[config.mk]
export PLATFORM = ihp-sg13g2
export DESIGN_NAME = match_controller
export DESIGN_NICKNAME = d
export VERILOG_FILES = /design/src/rtl/match_pkg.sv /design/src/rtl/frame_tick_sync.sv /design/src/rtl/match_controller.sv
export SDC_FILE = /design/constraint.sdc
export NUM_CORES = 1
export LEC_CHECK = 0
export BUFFER_PORTS_ARGS = -buffer_cell sg13g2_buf_1
export CORE_ASPECT_RATIO = 1.1
export CORE_MARGIN = 24
export CORE_UTILIZATION = 50
export CTS_CLUSTER_SIZE = 4
export DETAILED_ROUTE_END_ITERATION = 8
export PLACE_DENSITY_LB_ADDON = 0.1
export SLEW_MARGIN = 20
export SYNTH_ARGS = -nofsm -noshare
export SYNTH_HDL_FRONTEND = slang
export SYNTH_HIERARCHICAL = 1
export SYNTH_SLANG_ARGS = --single-unit
[constraint.sdc]
create_clock -name clkin -period 1.3 [get_ports clkin]
set_input_delay 0.195 -clock clkin [delete_from_list [all_inputs] [get_ports clkin]]
set_output_delay 0.195 -clock clkin [all_outputs]
set_load 0.005 [all_outputs]
[src/rtl/match_pkg.sv]
// Shared match-state encoding for the match sequencer, VGA overlay and seven-seg path.
package match_pkg;

  typedef enum logic [2:0] {
    ST_IDLE  = 3'd0,
    ST_SERVE = 3'd1,
    ST_PLAY  = 3'd2,
    ST_POINT = 3'd3,
    ST_OVER  = 3'd4
  } match_state_e;

  localparam logic [2:0] MATCH_ENC_IDLE  = 3'd0;
  localparam logic [2:0] MATCH_ENC_SERVE = 3'd1;
  localparam logic [2:0] MATCH_ENC_PLAY  = 3'd2;
  localparam logic [2:0] MATCH_ENC_POINT = 3'd3;
  localparam logic [2:0] MATCH_ENC_OVER  = 3'd4;

  // Index/counter widths never collapse to zero bits, even for degenerate sizes.
  function automatic int clog2_min1(input int v);
    return (v <= 2) ? 1 : $clog2(v);
  endfunction

  function automatic int max_int(input int a, input int b);
    return (a > b) ? a : b;
  endfunction

endpackage

[src/rtl/frame_tick_sync.sv]
// Brings vsync into the clkin domain and emits a one-cycle tick per frame.
module frame_tick_sync (
  input  logic clk,
  input  logic rst,
  input  logic i_async,
  output logic o_tick
);

  logic r_s1, r_s2, r_s3, r_tick;

  always_ff @(posedge clk or posedge rst) begin
    if (rst) begin
      r_s1   <= 1'b0;
      r_s2   <= 1'b0;
      r_s3   <= 1'b0;
      r_tick <= 1'b0;
    end else begin
      r_s1   <= i_async;
      r_s2   <= r_s1;
      r_s3   <= r_s2;
      // Registered edge pulse keeps the tick glitch-free for the FSM.
      r_tick <= r_s2 & ~r_s3;
    end
  end

  assign o_tick = r_tick;

endmodule

[src/rtl/match_controller.sv]
// N-player match sequencer: serve/point countdowns, score array and win detection.
// Optional MATCH_WIN_BY_TWO_EN: win needs a 2-point lead; saturation forces a win.
module match_controller
  import match_pkg::*;
#(
  parameter int  NUM_PLAYERS  = 2,
  parameter int  SCORE_W      = 8,
  parameter int  WIN_SCORE    = 11,
  parameter int  SERVE_FRAMES = 60,
  parameter int  POINT_FRAMES = 90,
  localparam int IDX_W        = clog2_min1(NUM_PLAYERS)
) (
  input  logic                           clkin,
  input  logic                           rst,
  input  logic                           vsync,
  input  logic                           start,
  input  logic                           pause,
  input  logic                           point_valid,
  input  logic [IDX_W-1:0]               point_idx,
  output logic [2:0]                     state,
  output logic [NUM_PLAYERS*SCORE_W-1:0] scores,
  output logic [IDX_W-1:0]               serve_idx,
  output logic                           ball_enable,
  output logic                           point_ack,
  output logic                           winner_valid,
  output logic [IDX_W-1:0]               winner_idx
);

  localparam int CNT_W = clog2_min1(max_int(SERVE_FRAMES, POINT_FRAMES) + 1);
  localparam logic [CNT_W-1:0]   SERVE_LOAD = CNT_W'(SERVE_FRAMES);
  localparam logic [CNT_W-1:0]   POINT_LOAD = CNT_W'(POINT_FRAMES);
  localparam logic [CNT_W-1:0]   CNT_ONE    = CNT_W'(1);
  localparam logic [SCORE_W-1:0] SCORE_MAX  = '1;
  localparam logic [SCORE_W-1:0] SCORE_ONE  = SCORE_W'(1);
  localparam logic [SCORE_W-1:0] WIN_VAL    = SCORE_W'(WIN_SCORE);
  localparam logic [IDX_W:0]     NP_EXT     = (IDX_W+1)'(NUM_PLAYERS);
  localparam logic [IDX_W-1:0]   LAST_IDX   = IDX_W'(NUM_PLAYERS - 1);
  localparam logic [IDX_W-1:0]   IDX_ONE    = IDX_W'(1);

  match_state_e       r_state;
  logic [CNT_W-1:0]   r_cnt;
  logic [SCORE_W-1:0] r_score [NUM_PLAYERS];
  logic [IDX_W-1:0]   r_serve_idx;
  logic [IDX_W-1:0]   r_winner_idx;
  logic               r_ball_en;
  logic               r_point_ack;
  logic               r_winner_valid;
  logic               r_start_d;

  logic               w_tick;
  logic               w_start_rise;
  logic               w_point_ok;
  logic               w_win;
  logic [SCORE_W-1:0] w_cur_score;
  logic [SCORE_W-1:0] w_new_score;

  frame_tick_sync u_frame_tick_sync (
    .clk     (clkin),
    .rst     (rst),
    .i_async (vsync),
    .o_tick  (w_tick)
  );

  assign w_start_rise = start & ~r_start_d;
  assign w_point_ok   = point_valid & ~pause & ({1'b0, point_idx} < NP_EXT);

  always_comb begin
    w_cur_score = '0;
    for (int i = 0; i < NUM_PLAYERS; i++) begin
      if (point_idx == IDX_W'(i)) w_cur_score = r_score[i];
    end
  end

  assign w_new_score = (w_cur_score == SCORE_MAX) ? SCORE_MAX : (w_cur_score + SCORE_ONE);

`ifdef MATCH_WIN_BY_TWO_EN
  localparam logic [SCORE_W+1:0] LEAD = (SCORE_W+2)'(2);
  logic w_lead_ok;

  always_comb begin
    w_lead_ok = 1'b1;
    for (int i = 0; i < NUM_PLAYERS; i++) begin
      if ((point_idx != IDX_W'(i)) &&
          (({2'b00, r_score[i]} + LEAD) > {2'b00, w_new_score}))
        w_lead_ok = 1'b0;
    end
    // A saturated counter can no longer grow its lead, so it wins outright.
    w_win = (w_new_score == SCORE_MAX) | ((w_new_score >= WIN_VAL) & w_lead_ok);
  end
`else
  assign w_win = (w_new_score == WIN_VAL);
`endif

  always_ff @(posedge clkin or posedge rst) begin
    if (rst) begin
      r_state        <= ST_IDLE;
      r_cnt          <= '0;
      r_serve_idx    <= '0;
      r_winner_idx   <= '0;
      r_ball_en      <= 1'b0;
      r_point_ack    <= 1'b0;
      r_winner_valid <= 1'b0;
      r_start_d      <= 1'b0;
      for (int i = 0; i < NUM_PLAYERS; i++) r_score[i] <= '0;
    end else begin
      r_start_d   <= start;
      r_point_ack <= 1'b0;
      r_ball_en   <= 1'b0;
      case (r_state)
        ST_IDLE, ST_OVER: begin
          if (w_start_rise) begin
            for (int i = 0; i < NUM_PLAYERS; i++) r_score[i] <= '0;
            r_serve_idx    <= '0;
            r_winner_valid <= 1'b0;
            r_winner_idx   <= '0;
            r_cnt          <= SERVE_LOAD;
            r_state        <= ST_SERVE;
          end
        end
        ST_SERVE: begin
          if (!pause) begin
            if (r_cnt == '0) begin
              r_state   <= ST_PLAY;
              r_ball_en <= 1'b1;
            end else if (w_tick) begin
              r_cnt <= r_cnt - CNT_ONE;
              if (r_cnt == CNT_ONE) begin
                r_state   <= ST_PLAY;
                r_ball_en <= 1'b1;
              end
            end
          end
        end
        ST_PLAY: begin
          // Frame ticks carry no meaning here, so a coincident point always wins.
          r_ball_en <= ~pause & ~w_point_ok;
          if (w_point_ok) begin
            r_point_ack <= 1'b1;
            for (int i = 0; i < NUM_PLAYERS; i++) begin
              if (point_idx == IDX_W'(i)) r_score[i] <= w_new_score;
            end
            if (w_win) begin
              r_winner_idx   <= point_idx;
              r_winner_valid <= 1'b1;
              r_state        <= ST_OVER;
            end else begin
              r_serve_idx <= (r_serve_idx == LAST_IDX) ? '0 : (r_serve_idx + IDX_ONE);
              r_cnt       <= POINT_LOAD;
              r_state     <= ST_POINT;
            end
          end
        end
        ST_POINT: begin
          if (!pause) begin
            if (r_cnt == '0) begin
              r_cnt   <= SERVE_LOAD;
              r_state <= ST_SERVE;
            end else if (w_tick) begin
              if (r_cnt == CNT_ONE) begin
                r_cnt   <= SERVE_LOAD;
                r_state <= ST_SERVE;
              end else begin
                r_cnt <= r_cnt - CNT_ONE;
              end
            end
          end
        end
        default: r_state <= ST_IDLE;
      endcase
    end
  end

  for (genvar g = 0; g < NUM_PLAYERS; g++) begin : g_pack
    assign scores[g*SCORE_W +: SCORE_W] = r_score[g];
  end

  assign state        = r_state;
  assign serve_idx    = r_serve_idx;
  assign ball_enable  = r_ball_en;
  assign point_ack    = r_point_ack;
  assign winner_valid = r_winner_valid;
  assign winner_idx   = r_winner_idx;

endmodule

# Word level (Yosys, flattened, before mapping)
# Index checks and enable logic that the tools add are counted.
[totals]
reg_bits = 36
inputBits = 7
wordCells = 105
[op_classes]
add_sub_neg = 3
n_eq_ne = 21
muxes = 48
bitwise_logic = 8
reduce_logical = 11
[ops]
columns = ["cell", "n"]
rows = [
  ["$mux 7", 10],
  ["$mux 3", 11],
  ["$mux 16", 2],
  ["$mux 8", 4],
  ["$pmux 16 s2", 1],
  ["$pmux 7 s4", 1],
  ["$ne 2x2->1 const B", 9],
  ["$reduce_and 4->1", 4],
  ["$mux 1", 14],
  ["$pmux 3 s4", 1],
  ["$reduce_and 9->1", 1],
  ["$add 8x1->8 const B", 1],
  ["$eq 8x4->1 const B", 1],
  ["$eq 8x8->1 const B", 1],
  ["$pmux 1 s2", 4],
  ["$reduce_and 8->1", 1],
  ["$eq 7x1->1 const B", 1],
  ["$logic_not 7->1", 1],
  ["$sub 7x1->7 const B", 1],
  ["$eq 3x2->1 const B", 2],
  ["$ne 3x2->1 const B", 2],
  ["$ne 3x3->1 const B", 2],
  ["$and 1x1->1", 4],
  ["$not 1->1", 4],
  ["other kinds (8)", 8],
]

# Logic depth before layout (Yosys ltp)
# Gate-level depths: netlist of the first run.
[logic_depth]
depth_word = 7
depth_mapped = 8
ltp_nobuf = 5

# Cells and area by module
# Netlist of the first run, hierarchy kept.
[modules_own_cells]
columns = ["module", "n_inst", "cells_each", "area_each_um2", "seq_area_each_um2"]
rows = [
  ["match_controller", 1, 253, 3960.6, 1567.6],
  ["frame_tick_sync", 1, 6, 214.1, 196.0],
]

# Worst setup path before layout of the first run
# Ideal clock, no wire load.
[synth_path]
path_kind = "register -> register"
from = "reg r_state[1], in the netlist state[1]"
to = "reg r_cnt[2]"
t_arrival_ps = 1065
t_required_ps = 1172
slack_ps = 106
stages_incl_launch_ff = 7
synth_period_minus_slack_ps = 1194
cell_sequence = "dfrbpq_1 buf_16 nor2_2 mux2_2 or4_2 a221oi_1 o21ai_1"
[synth_via]
elab_chain_len = 4
word_cells_on_any_way = 17
cone_classes = "eq/ne (12); mux (1); reduce/logical (4)"
[synth_rtl]
columns = ["item", "line", "source"]
rows = [
  ["start, declared", "match_controller.sv:40", "match_state_e r_state;"],
  ["start signal, assigned", "match_controller.sv:96", "r_state <= ST_IDLE;"],
  ["start signal, assigned", "match_controller.sv:117", "r_state <= ST_SERVE;"],
  ["start signal, assigned", "match_controller.sv:123", "r_state <= ST_PLAY;"],
  ["$eq 3x3->1 or $logic_not 3->1 (tied branches)", "match_controller.sv:109", "case (r_state)"],
  ["$reduce_or 2->1", "match_controller.sv:109", ""],
  ["$ne 2x2->1 (no line) or $reduce_bool 4->1 (tied branches)", "n/a", ""],
  ["$reduce_and 9->1 (no line)", "n/a", ""],
  ["end signal, assigned", "match_controller.sv:126", "r_cnt <= r_cnt - CNT_ONE;"],
  ["end signal, assigned", "match_controller.sv:163", "r_cnt <= r_cnt - CNT_ONE;"],
  ["end, declared", "match_controller.sv:41", "logic [CNT_W-1:0] r_cnt;"],
]
# Parallel ways exist; a longest one is shown, timed or not.
# A chain may end at the register's enable or synchronous reset.

# Worst setup path in the final report of the first run
[layout_path]
from = "reg r_cnt[5]"
to = "reg r_cnt[2]"
[layout_via]
elab_chain_len = 6
word_cells_on_any_way = 10
cone_classes = "eq/ne (3); mux (5); reduce/logical (2)"
[layout_rtl]
columns = ["item", "line", "source"]
rows = [
  ["$eq 7x1->1", "match_controller.sv:159", "if (r_cnt == CNT_ONE) begin"],
  ["$mux 7", "match_controller.sv:159", ""],
  ["$mux 7", "match_controller.sv:158", "end else if (w_tick) begin"],
  ["$mux 7", "match_controller.sv:155", "if (r_cnt == '0) begin"],
  ["$mux 7", "match_controller.sv:154", "if (!pause) begin"],
  ["$pmux 7 s4", "match_controller.sv:109", ""],
]
# Parallel ways exist; a longest one is shown, timed or not. The select of a mux whose other input is x is not followed.

==> run metrics, run 1 <==
status finished, final reports clean; slew margin rel. 0.911; vias in the first global route 2178; Hold Fails Final Rpt 0; Clock power frac 0.192; # Max-Cap Violations 0; Wirelength per Cell ~24 um; hold depth 1; CTS root buf buf_4; initial antenna violation count 0; internal power 2100 uW; CP required 1.41 ns; post-layout min period around 1.3 ns; share of layout cells above drive strength 1 0.144; vias per cell 6.15; tap cells 0; DP Cell Count 345; # rows 24; first-pass iteration count of the detailed router 4; worst-path fanout max 4; Final ANT Viol Nets 0; Slew @ Worst Pin 0.222 ns; Area growth syn-to-layout 19.6%; Clk Latency, worst-skew pair 0.22 ns; gpl congestion 0.469; switching power 547 uW; Starting Density 0.530; Setup Skew between 0.007 and 0.008 ns; 1st-iter DRT viols 135; commonest register cell after synthesis dfrbpq_1; Max VDD drop between 0.006 and 0.007 V; max-slew violation count 0; routed via count around 2300; synthesized flop and latch total 36; Setup CP Type flop to flop; IO Pins 31; Die ar. about 19000 um^2; CTS tree done; max-fanout violation count 0; combinational share of power 0.150; post-synthesis instance total 259; Hold Worst Slack 0.0496 ns; Final nets 373; syn nets about 270; DP HPWL 7.09 mm; Overall Global Routing Usage 0.0644; Seq pwr share 0.658; Remaining Overflow, GRT 0; Finished Layout Cells 368; Synth area leaders dfrbpq_1 42%, o21ai_1 6.5%, mux2_1 6.1%; static leakage 0.201 uW; Die X-Extent 135 um; R2R cell count 7; Yosys top cell area share 0.422; Mapped Area 4170 um^2; Pwr per Cell Area 531 nW/um^2; Final period util 0.981; Clock Sinks 36; HP Class primary input to flop; Core ar. 7880 um^2; drc violations 0; port bufs 30; Die Height 144 um; final setup violation count 0; distinct cell type count after synthesis 38; H-tree Lvls 3; largest net degree at the start of global routing 9; Ant. Diodes 0; Seq/Total Area, Yosys 0.422; R2R setup slack 0.02 ns; Mean Syn Cell Area 16.1 um^2; largest area contributor in the netlist dfrbpq_1; crit end category flop; Startpoint Class flop; clk buf depth 2; first-pass GRT wire length 13.8 mm; Worst-path clk slew 0.04 ns; Detailed Route WL 8.89 mm; Yosys warnings 4; Num CTS Buffers 9; Max Clk Rate slightly below 800 MHz; Arr. time, crit path 1.38 ns; sw frac 0.206
-- state kept, by name, indices dropped and copies added, names as in the netlist --
name	flops
u_frame_tick_sync/r_s2	1
state	3
r_start_d	1
serve_idx	1
point_ack	1
r_cnt	7
ball_enable	1
u_frame_tick_sync/r_s1	1
u_frame_tick_sync/r_s3	1
winner_valid	1
u_frame_tick_sync/o_tick	1
scores	16
winner_idx	1
-- critical path, cell delays in order, from the launching register on --
cell      delay [ns]
dfrbpq_1        0.18
buf_2           0.09
nor4_2          0.17
a221oi_1        0.14
buf_1           0.10
or4_2           0.24
a221oi_1        0.18
o21ai_1         0.07
-- metrics by stage --
step	power, uW	area [um^2]	setup TNS, ns	util	worst slack (ns)
6_report	2650	5000	0	0.634	0.0241
5_1_grt	2780	5000	-0.110	0.634	-0.0386
4_1_cts	2660	4890	0	0.621	0.00710
3_5_place_dp	2140	4730	-0.394	0.600	-0.0601
3_3_place_gp	2140	4730	-0.257	0.600	-0.0703
2_1_floorplan	2070	4170	0	-	0.106
-- Yosys cell counts, types with 2 or more instances --
| cell type | count |
|---|---|
| a22oi_1 | 6 |
| a221oi_1 | 8 |
| nand2b_2 | 3 |
| a21o_1 | 2 |
| a21oi_1 | 14 |
| dfrbpq_1 | 36 |
| nand3_1 | 11 |
| buf_8 | 4 |
| and4_1 | 3 |
| or2_2 | 2 |
| buf_2 | 4 |
| nand2b_1 | 14 |
| and2_1 | 6 |
| xnor2_1 | 3 |
| nor4_1 | 3 |
| nor3_1 | 12 |
| nor4_2 | 6 |
| inv_1 | 17 |
| or2_1 | 3 |
| nor2_1 | 18 |
| nor2b_2 | 2 |
| nand2_1 | 15 |
| nand4_1 | 4 |
| mux2_1 | 14 |
| o21ai_1 | 30 |
| mux2_2 | 2 |
| nor2b_1 | 3 |
| or3_2 | 2 |
| or4_1 | 3 |
-- final timing paths --
kind,startpoint,to
min reg2reg,u_frame_tick_sync/r_s1$_DFF_PP0_,u_frame_tick_sync/r_s2$_DFF_PP0_
max,r_cnt[5]$_DFFE_PP0P_,r_cnt[2]$_DFFE_PP0P_
max in group asynchronous,rst,scores[13]$_DFFE_PP0P_
min,vsync,u_frame_tick_sync/r_s1$_DFF_PP0_
min in group asynchronous,rst,winner_valid$_DFFE_PP0P_
max reg2reg,r_cnt[5]$_DFFE_PP0P_,r_cnt[2]$_DFFE_PP0P_
-- cells in the final DEF, fill, tap and decap left out, drive strengths merged --
cell | Yosys | final
a21o | 3 | 3
a21oi | 14 | 14
a221oi | 8 | 8
a22oi | 6 | 6
and2 | 6 | 6
and3 | 1 | 1
and4 | 3 | 3
buf | 10 | 115
dfrbpq | 36 | 36
inv | 18 | 22
mux2 | 16 | 16
nand2 | 15 | 15
nand2b | 17 | 17
nand3 | 11 | 11
nand3b | 1 | 1
nand4 | 4 | 4
nor2 | 19 | 19
nor2b | 5 | 5
nor3 | 12 | 12
nor4 | 9 | 9
o21ai | 30 | 30
or2 | 5 | 5
or3 | 3 | 3
or4 | 4 | 4
xnor2 | 3 | 3
-- power groups by stage --
| stage | Clock (uW) | Sequential (uW) | Combinational (uW) |
|---|---|---|---|
| 2_1_floorplan | 0 | 1740 | 333 |
| 3_3_place_gp | 0 | 1750 | 388 |
| 3_5_place_dp | 0 | 1750 | 396 |
| 4_1_cts | 525 | 1730 | 398 |
| 5_1_grt | 576 | 1760 | 447 |
| 6_report | 509 | 1740 | 399 |
-- cell families after synthesis --
| family | Yosys count | share of synthesized area |
|---|---|---|
| simple gates | 115 | 0.279 |
| mux | 16 | 0.0704 |
| flops | 36 | 0.422 |
| buf+inv | 28 | 0.0695 |
| xor+xnor | 3 | 0.0104 |
| compound gates | 61 | 0.149 |
-- final cells by class --
type | count | area (um^2)
Clock inverter | 4 | 21.8
Multi-Input combinational cell | 195 | 2140
Inverter | 18 | 99.8
Timing Repair Buffer | 106 | 833
Sequential cell | 36 | 1770
Fill cell | 435 | 2890
Clock buffer | 9 | 131
-- routing by layer --
layer | wire length (um) | GRT usage | share of wire
Metal5 | 0 | 0 | 0
Metal4 | 468 | 0 | 0.053
Metal3 | 3620 | 0.0935 | 0.41
Metal2 | 4800 | 0.174 | 0.54
-- what timing repair did --
action	CTS	global route
gates resized for setup	0	13
setup endpoints to repair	2	23
setup buffers	1	9
pin swaps	5	9
hold buffers	0	0
hold endpoints to repair	0	0
(Power assumes the default switching activity.)
==> run 2, diff against run 1 <==
--- a/config.mk
+++ b/config.mk
@@ -8,7 +8,7 @@
 export BUFFER_PORTS_ARGS = -buffer_cell sg13g2_buf_1
 export CORE_ASPECT_RATIO = 1.1
 export CORE_MARGIN = 24
-export CORE_UTILIZATION = 50
+export CORE_UTILIZATION = 57
 export CTS_CLUSTER_SIZE = 4
 export DETAILED_ROUTE_END_ITERATION = 8
 export PLACE_DENSITY_LB_ADDON = 0.1
==> run metrics, run 2 (synthesized netlist as in run 1, its figures left out) <==
status finished, final reports clean; worst-path fanout max 5; Hold-fix buffers, CTS 0; CTS tree done; static leakage 0.163 uW; port bufs 30; clk buf depth 2; register area 1770 um^2; Setup CP Type flop to flop; Clk Latency, worst-skew pair approximately 0.23 ns; largest net degree at the start of global routing 9; leading cell type in the layout, fill and taps excluded buf_1; IO Pins 31; Hold Fails Final Rpt 0; vias in the first global route 2198; first-pass iteration count of the detailed router 4; max-fanout violation count 0; Max VDD drop 0.00636 V; tap cells 0; Detailed Route WL around 8.3 mm; RSZ-0062 raised after global routing false; first-pass GRT wire length 13.4 mm; crit end category flop; Arr. time, crit path 1.34 ns; routed via count 2243; Num CTS Buffers 9; Starting Density 0.588; multi-input combinational cell area 2130 um^2; Final ANT Viol Nets 0; Final nets about 350; Power, Total 2650 uW; DP HPWL around 6.8 mm; # Max-Cap Violations 0; Pwr per Cell Area 547 nW/um^2; Remaining Overflow, GRT 0; max-slew violation count 0; CTS root buf buf_4; # fillers 369; Startpoint Class flop; Die X-Extent 130 um; drc violations 0; slew margin rel. 0.905; DP Cell Count 333; Placement Setup Slack -0.00684 ns; Die Height 138 um; Worst-path clk slew 0.04 ns; CP required 1.41 ns; Die ar. 17900 um^2; final setup violation count 0; gpl congestion just under 0.5; Setup Skew 0.00746 ns; vias per cell roughly 6.5; Clock Sinks 36; max FFs per register 16; Wirelength per Cell 24.0 um; most frequent cells in the layout 75 x buf_1, 33 x dfrbpq_1, 30 x o21ai_1; 1st-iter DRT viols 138; Slew @ Worst Pin between 0.2 and 0.25 ns; initial antenna violation count 0; Max Clk Rate roughly 810 MHz; post-layout min period 1.23 ns; Finished Layout Cells ~350; Overall Global Routing Usage 0.0647; HP Class primary input to flop; final core utilization 0.682; setup ws final approximately 0.067 ns; H-tree Lvls 3; Final period util 0.948; Core ar. 7090 um^2; share of layout cells above drive strength 1 0.127; Ant. Diodes 0; Area growth syn-to-layout 15.9%; # rows 23
[run 2: stage by stage]
| stage | cell area (um^2) | TNS, ns | hold slack, ns |
|---|---|---|---|
| 2_1_floorplan | 4170 | 0 | 0.184 |
| 4_1_cts | 4810 | 0 | 0.0439 |
| 3_3_place_gp | 4650 | 0 | 0.185 |
| 5_1_grt | 4840 | 0 | 0.0251 |
| 6_report | 4840 | 0 | 0.0556 |
| 3_5_place_dp | 4650 | -0.0203 | 0.191 |
[run 2: worst paths after layout]
| check | startpoint | slack, ns | depth (start not counted) | to |
|---|---|---|---|---|
| max | r_cnt[5]$_DFFE_PP0P_ | 0.07 | 5 | r_cnt[4]$_DFFE_PP0P_ |
| min | vsync | 0.06 | 1 | u_frame_tick_sync/r_s1$_DFF_PP0_ |
| max reg2reg | r_cnt[5]$_DFFE_PP0P_ | 0.07 | 5 | r_cnt[4]$_DFFE_PP0P_ |
| min reg2reg | u_frame_tick_sync/r_s1$_DFF_PP0_ | 0.20 | 0 | u_frame_tick_sync/r_s2$_DFF_PP0_ |
| max in group asynchronous | rst | 0.67 | 4 | scores[14]$_DFFE_PP0P_ |
| min in group asynchronous | rst | 0.26 | 2 | u_frame_tick_sync/o_tick$_DFF_PP0_ |
[run 2: power breakdown]
group	internal (uW)	switching, uW
clock	262	249
combinational	190	212
sequential	1650	85.5
total	2100	546
[run 2: per-layer routing]
layer / part of all wire / track usage / wire length (um)
Metal2: 0.54 / 0.171 / 4460
Metal3: 0.41 / 0.0970 / 3450
Metal4: 0.050 / 0 / 415
Metal5: 0.00024 / 0 / 2
[run 2: timing repair]
item	in CTS	in global routing
setup buffers	0	1
resized for setup	0	6
endpoints found under the setup margin	0	20
[run 2: final cells by class]
cell class / count / area share
Clock buffer: 9 / 0.0270
Clock inverter: 4 / 0.00450
Inverter: 18 / 0.0206
Multi-Input combinational cell: 195 / 0.441
Sequential cell: 36 / 0.366
Timing Repair Buffer: 85 / 0.141
[run 2: critical path, cell delays in order, from the launching register on]
cell and delay [ns]:
dfrbpq_1 0.22, or4_1 0.28, nor4_2 0.22, or4_2 0.21, a221oi_1 0.05, mux2_1 0.14
==> run 3, diff against run 2 <==
--- a/config.mk
+++ b/config.mk
@@ -12,8 +12,11 @@
 export CTS_CLUSTER_SIZE = 4
 export DETAILED_ROUTE_END_ITERATION = 8
 export PLACE_DENSITY_LB_ADDON = 0.1
+export RECOVER_POWER = 100
+export SKIP_LAST_GASP = 1
 export SLEW_MARGIN = 20
 export SYNTH_ARGS = -nofsm -noshare
 export SYNTH_HDL_FRONTEND = slang
 export SYNTH_HIERARCHICAL = 1
 export SYNTH_SLANG_ARGS = --single-unit
+export TNS_END_PERCENT = 1
==> run metrics, run 3 (synthesized netlist as in run 1, its figures left out) <==
switching power between 500 and 600 uW; Num CTS Buffers 9; fin area 4760 um^2; IO Pins 31; Die ar. 17900 um^2; max FFs per register 16; most frequent cells in the layout 79 x buf_1, 34 x dfrbpq_1, 30 x o21ai_1; # fillers 377; Pwr per Cell Area 552 nW/um^2; Slew @ Worst Pin 0.232 ns; register area 1770 um^2; Arr. time, crit path about 1.4 ns; status finished, final reports clean; CP required between 1 and 1.5 ns; drc violations 0; combinational share of power 0.150; crit-path max cell delay 0.28 ns; Critical-path top delay cell or4_1; max-slew violation count 0; Clock power frac 0.194; crit end category flop; Placement Setup Slack -0.00684 ns; 1st-iter DRT viols 166; vias in the first global route 2198; leading cell type in the layout, fill and taps excluded buf_1; DP HPWL about 6.8 mm; share of layout cells above drive strength 1 0.107; worst-path fanout max 5; # rows 23; post-CTS setup buffers 0; slew margin rel. 0.907; CP bufs+invs 1; CTS tree done; Setup CP Type flop to flop; multi-input combinational cell area 2120 um^2; Starting Density 0.588; setup ws final 0.0378 ns; Detailed Route WL 8.28 mm; sw frac 0.205; Max Clk Rate between 700 and 800 MHz; Placed Instance Area 4650 um^2; Max VDD drop roughly 0.0063 V; Critical Path Most Common Cell nor4_2; initial antenna violation count 0; static leakage 0.164 uW; port bufs 30; H-tree Lvls 3; max-fanout violation count 0; Worst-path clk slew 0.04 ns; delay-heaviest family, CP simple AND/OR/NAND/NOR gates; Hold-fix buffers, CTS 0; Die Height 138 um; vias per cell 6.45; post-layout min period approximately 1.3 ns; tap cells 0; cell-by-cell trace of the critical path or4_1 -> nor4_2 -> nor4_2 -> o21ai_1 -> buf_1 -> a22oi_1; clk buf depth 2; Final nets around 350; Seq pwr share 0.656; Ant. Diodes 0; DP Cell Count ~330; gpl congestion 0.495; RSZ-0062 raised after global routing true; CTS root buf buf_4; Die X-Extent around 130 um; HP Class primary input to flop; Clk Latency, worst-skew pair between 0.2 and 0.25 ns; Power, Total 2630 uW; Final period util 0.971; internal power approximately 2100 uW; Core ar. 7090 um^2; largest net degree at the start of global routing 9; Clock Sinks 36; first-pass iteration count of the detailed router 5; Wirelength per Cell 23.9 um; Final ANT Viol Nets 0; Hold Fails Final Rpt 0; Setup Skew roughly 0.0081 ns; final setup violation count 0; first-pass GRT wire length 13.4 mm; # Max-Cap Violations 0; Finished Layout Cells between 300 and 400; Area growth syn-to-layout 14.1%; Remaining Overflow, GRT 0; routed via count 2231; Setup TNS 0 ns; Startpoint Class flop; Overall Global Routing Usage 0.0647
run 3: cell types whose count changed in the layout (fill, tap and decap cells not counted), sizes merged:
| cell | previous run | this run |
|---|---|---|
| buf | 94 | 93 |
run 3: area by class of cell:
| class | instances | area share |
|---|---|---|
| multi-input cells | 195 | 0.445 |
| flip-flops and latches | 36 | 0.371 |
| repair buffers | 84 | 0.131 |
| clock buffers | 9 | 0.0274 |
| inverters | 18 | 0.0209 |
| clock inverters | 4 | 0.00457 |
run 3: power by group through the flow:
stage	logic [uW]	clock network, uW	registers, uW
floorplan	333	0	1740
global placement	392	0	1740
detailed placement	396	0	1740
CTS	400	528	1720
global route	444	567	1740
finish	395	510	1730
run 3: stage by stage:
| step | hold WS, ns | utilization |
|---|---|---|
| global placement | 0.185 | 0.656 |
| floorplan | 0.184 | - |
| CTS | 0.0439 | 0.677 |
| finish | 0.0585 | 0.672 |
| global route | 0.0251 | 0.672 |
| detailed placement | 0.191 | 0.656 |
run 3: per-layer routing:
layer	vias up	wire, um	GRT usage
Metal1	1130	-	-
Metal2	1023	4360	0.171
Metal3	78	3490	0.0970
Metal4	0	428	0
Metal5	-	0	0
run 3: worst reg2reg max path: cells and delay by family (launching register included):
kind / cells / stage delay (ns)
and+or+nand+nor: 3 / 0.63
AOI/OAI and AO/OA: 2 / 0.17
buffers and inverters: 1 / 0.13
DFF: 1 / 0.22
run 3: path summary, 6_finish.rpt:
| kind | to | slack (ns) | startpoint | depth (start not counted) |
|---|---|---|---|---|
| hold / removal | u_frame_tick_sync/r_s1$_DFF_PP0_ | 0.06 | vsync | 1 |
| setup reg to reg | r_cnt[6]$_DFFE_PP0P_ | 0.04 | r_cnt[5]$_DFFE_PP0P_ | 6 |
| max in group asynchronous | scores[14]$_DFFE_PP0P_ | 0.47 | rst | 4 |
| min in group asynchronous | u_frame_tick_sync/o_tick$_DFF_PP0_ | 0.27 | rst | 2 |
| hold reg to reg | u_frame_tick_sync/r_s2$_DFF_PP0_ | 0.20 | u_frame_tick_sync/r_s1$_DFF_PP0_ | 0 |
| setup / recovery | r_cnt[6]$_DFFE_PP0P_ | 0.04 | r_cnt[5]$_DFFE_PP0P_ | 6 |
run 3: repair_timing:
item | in CTS | in global routing
resized for setup | 0 | 3
endpoints found under the setup margin | 0 | 20
hold endpoints to repair | 0 | 0
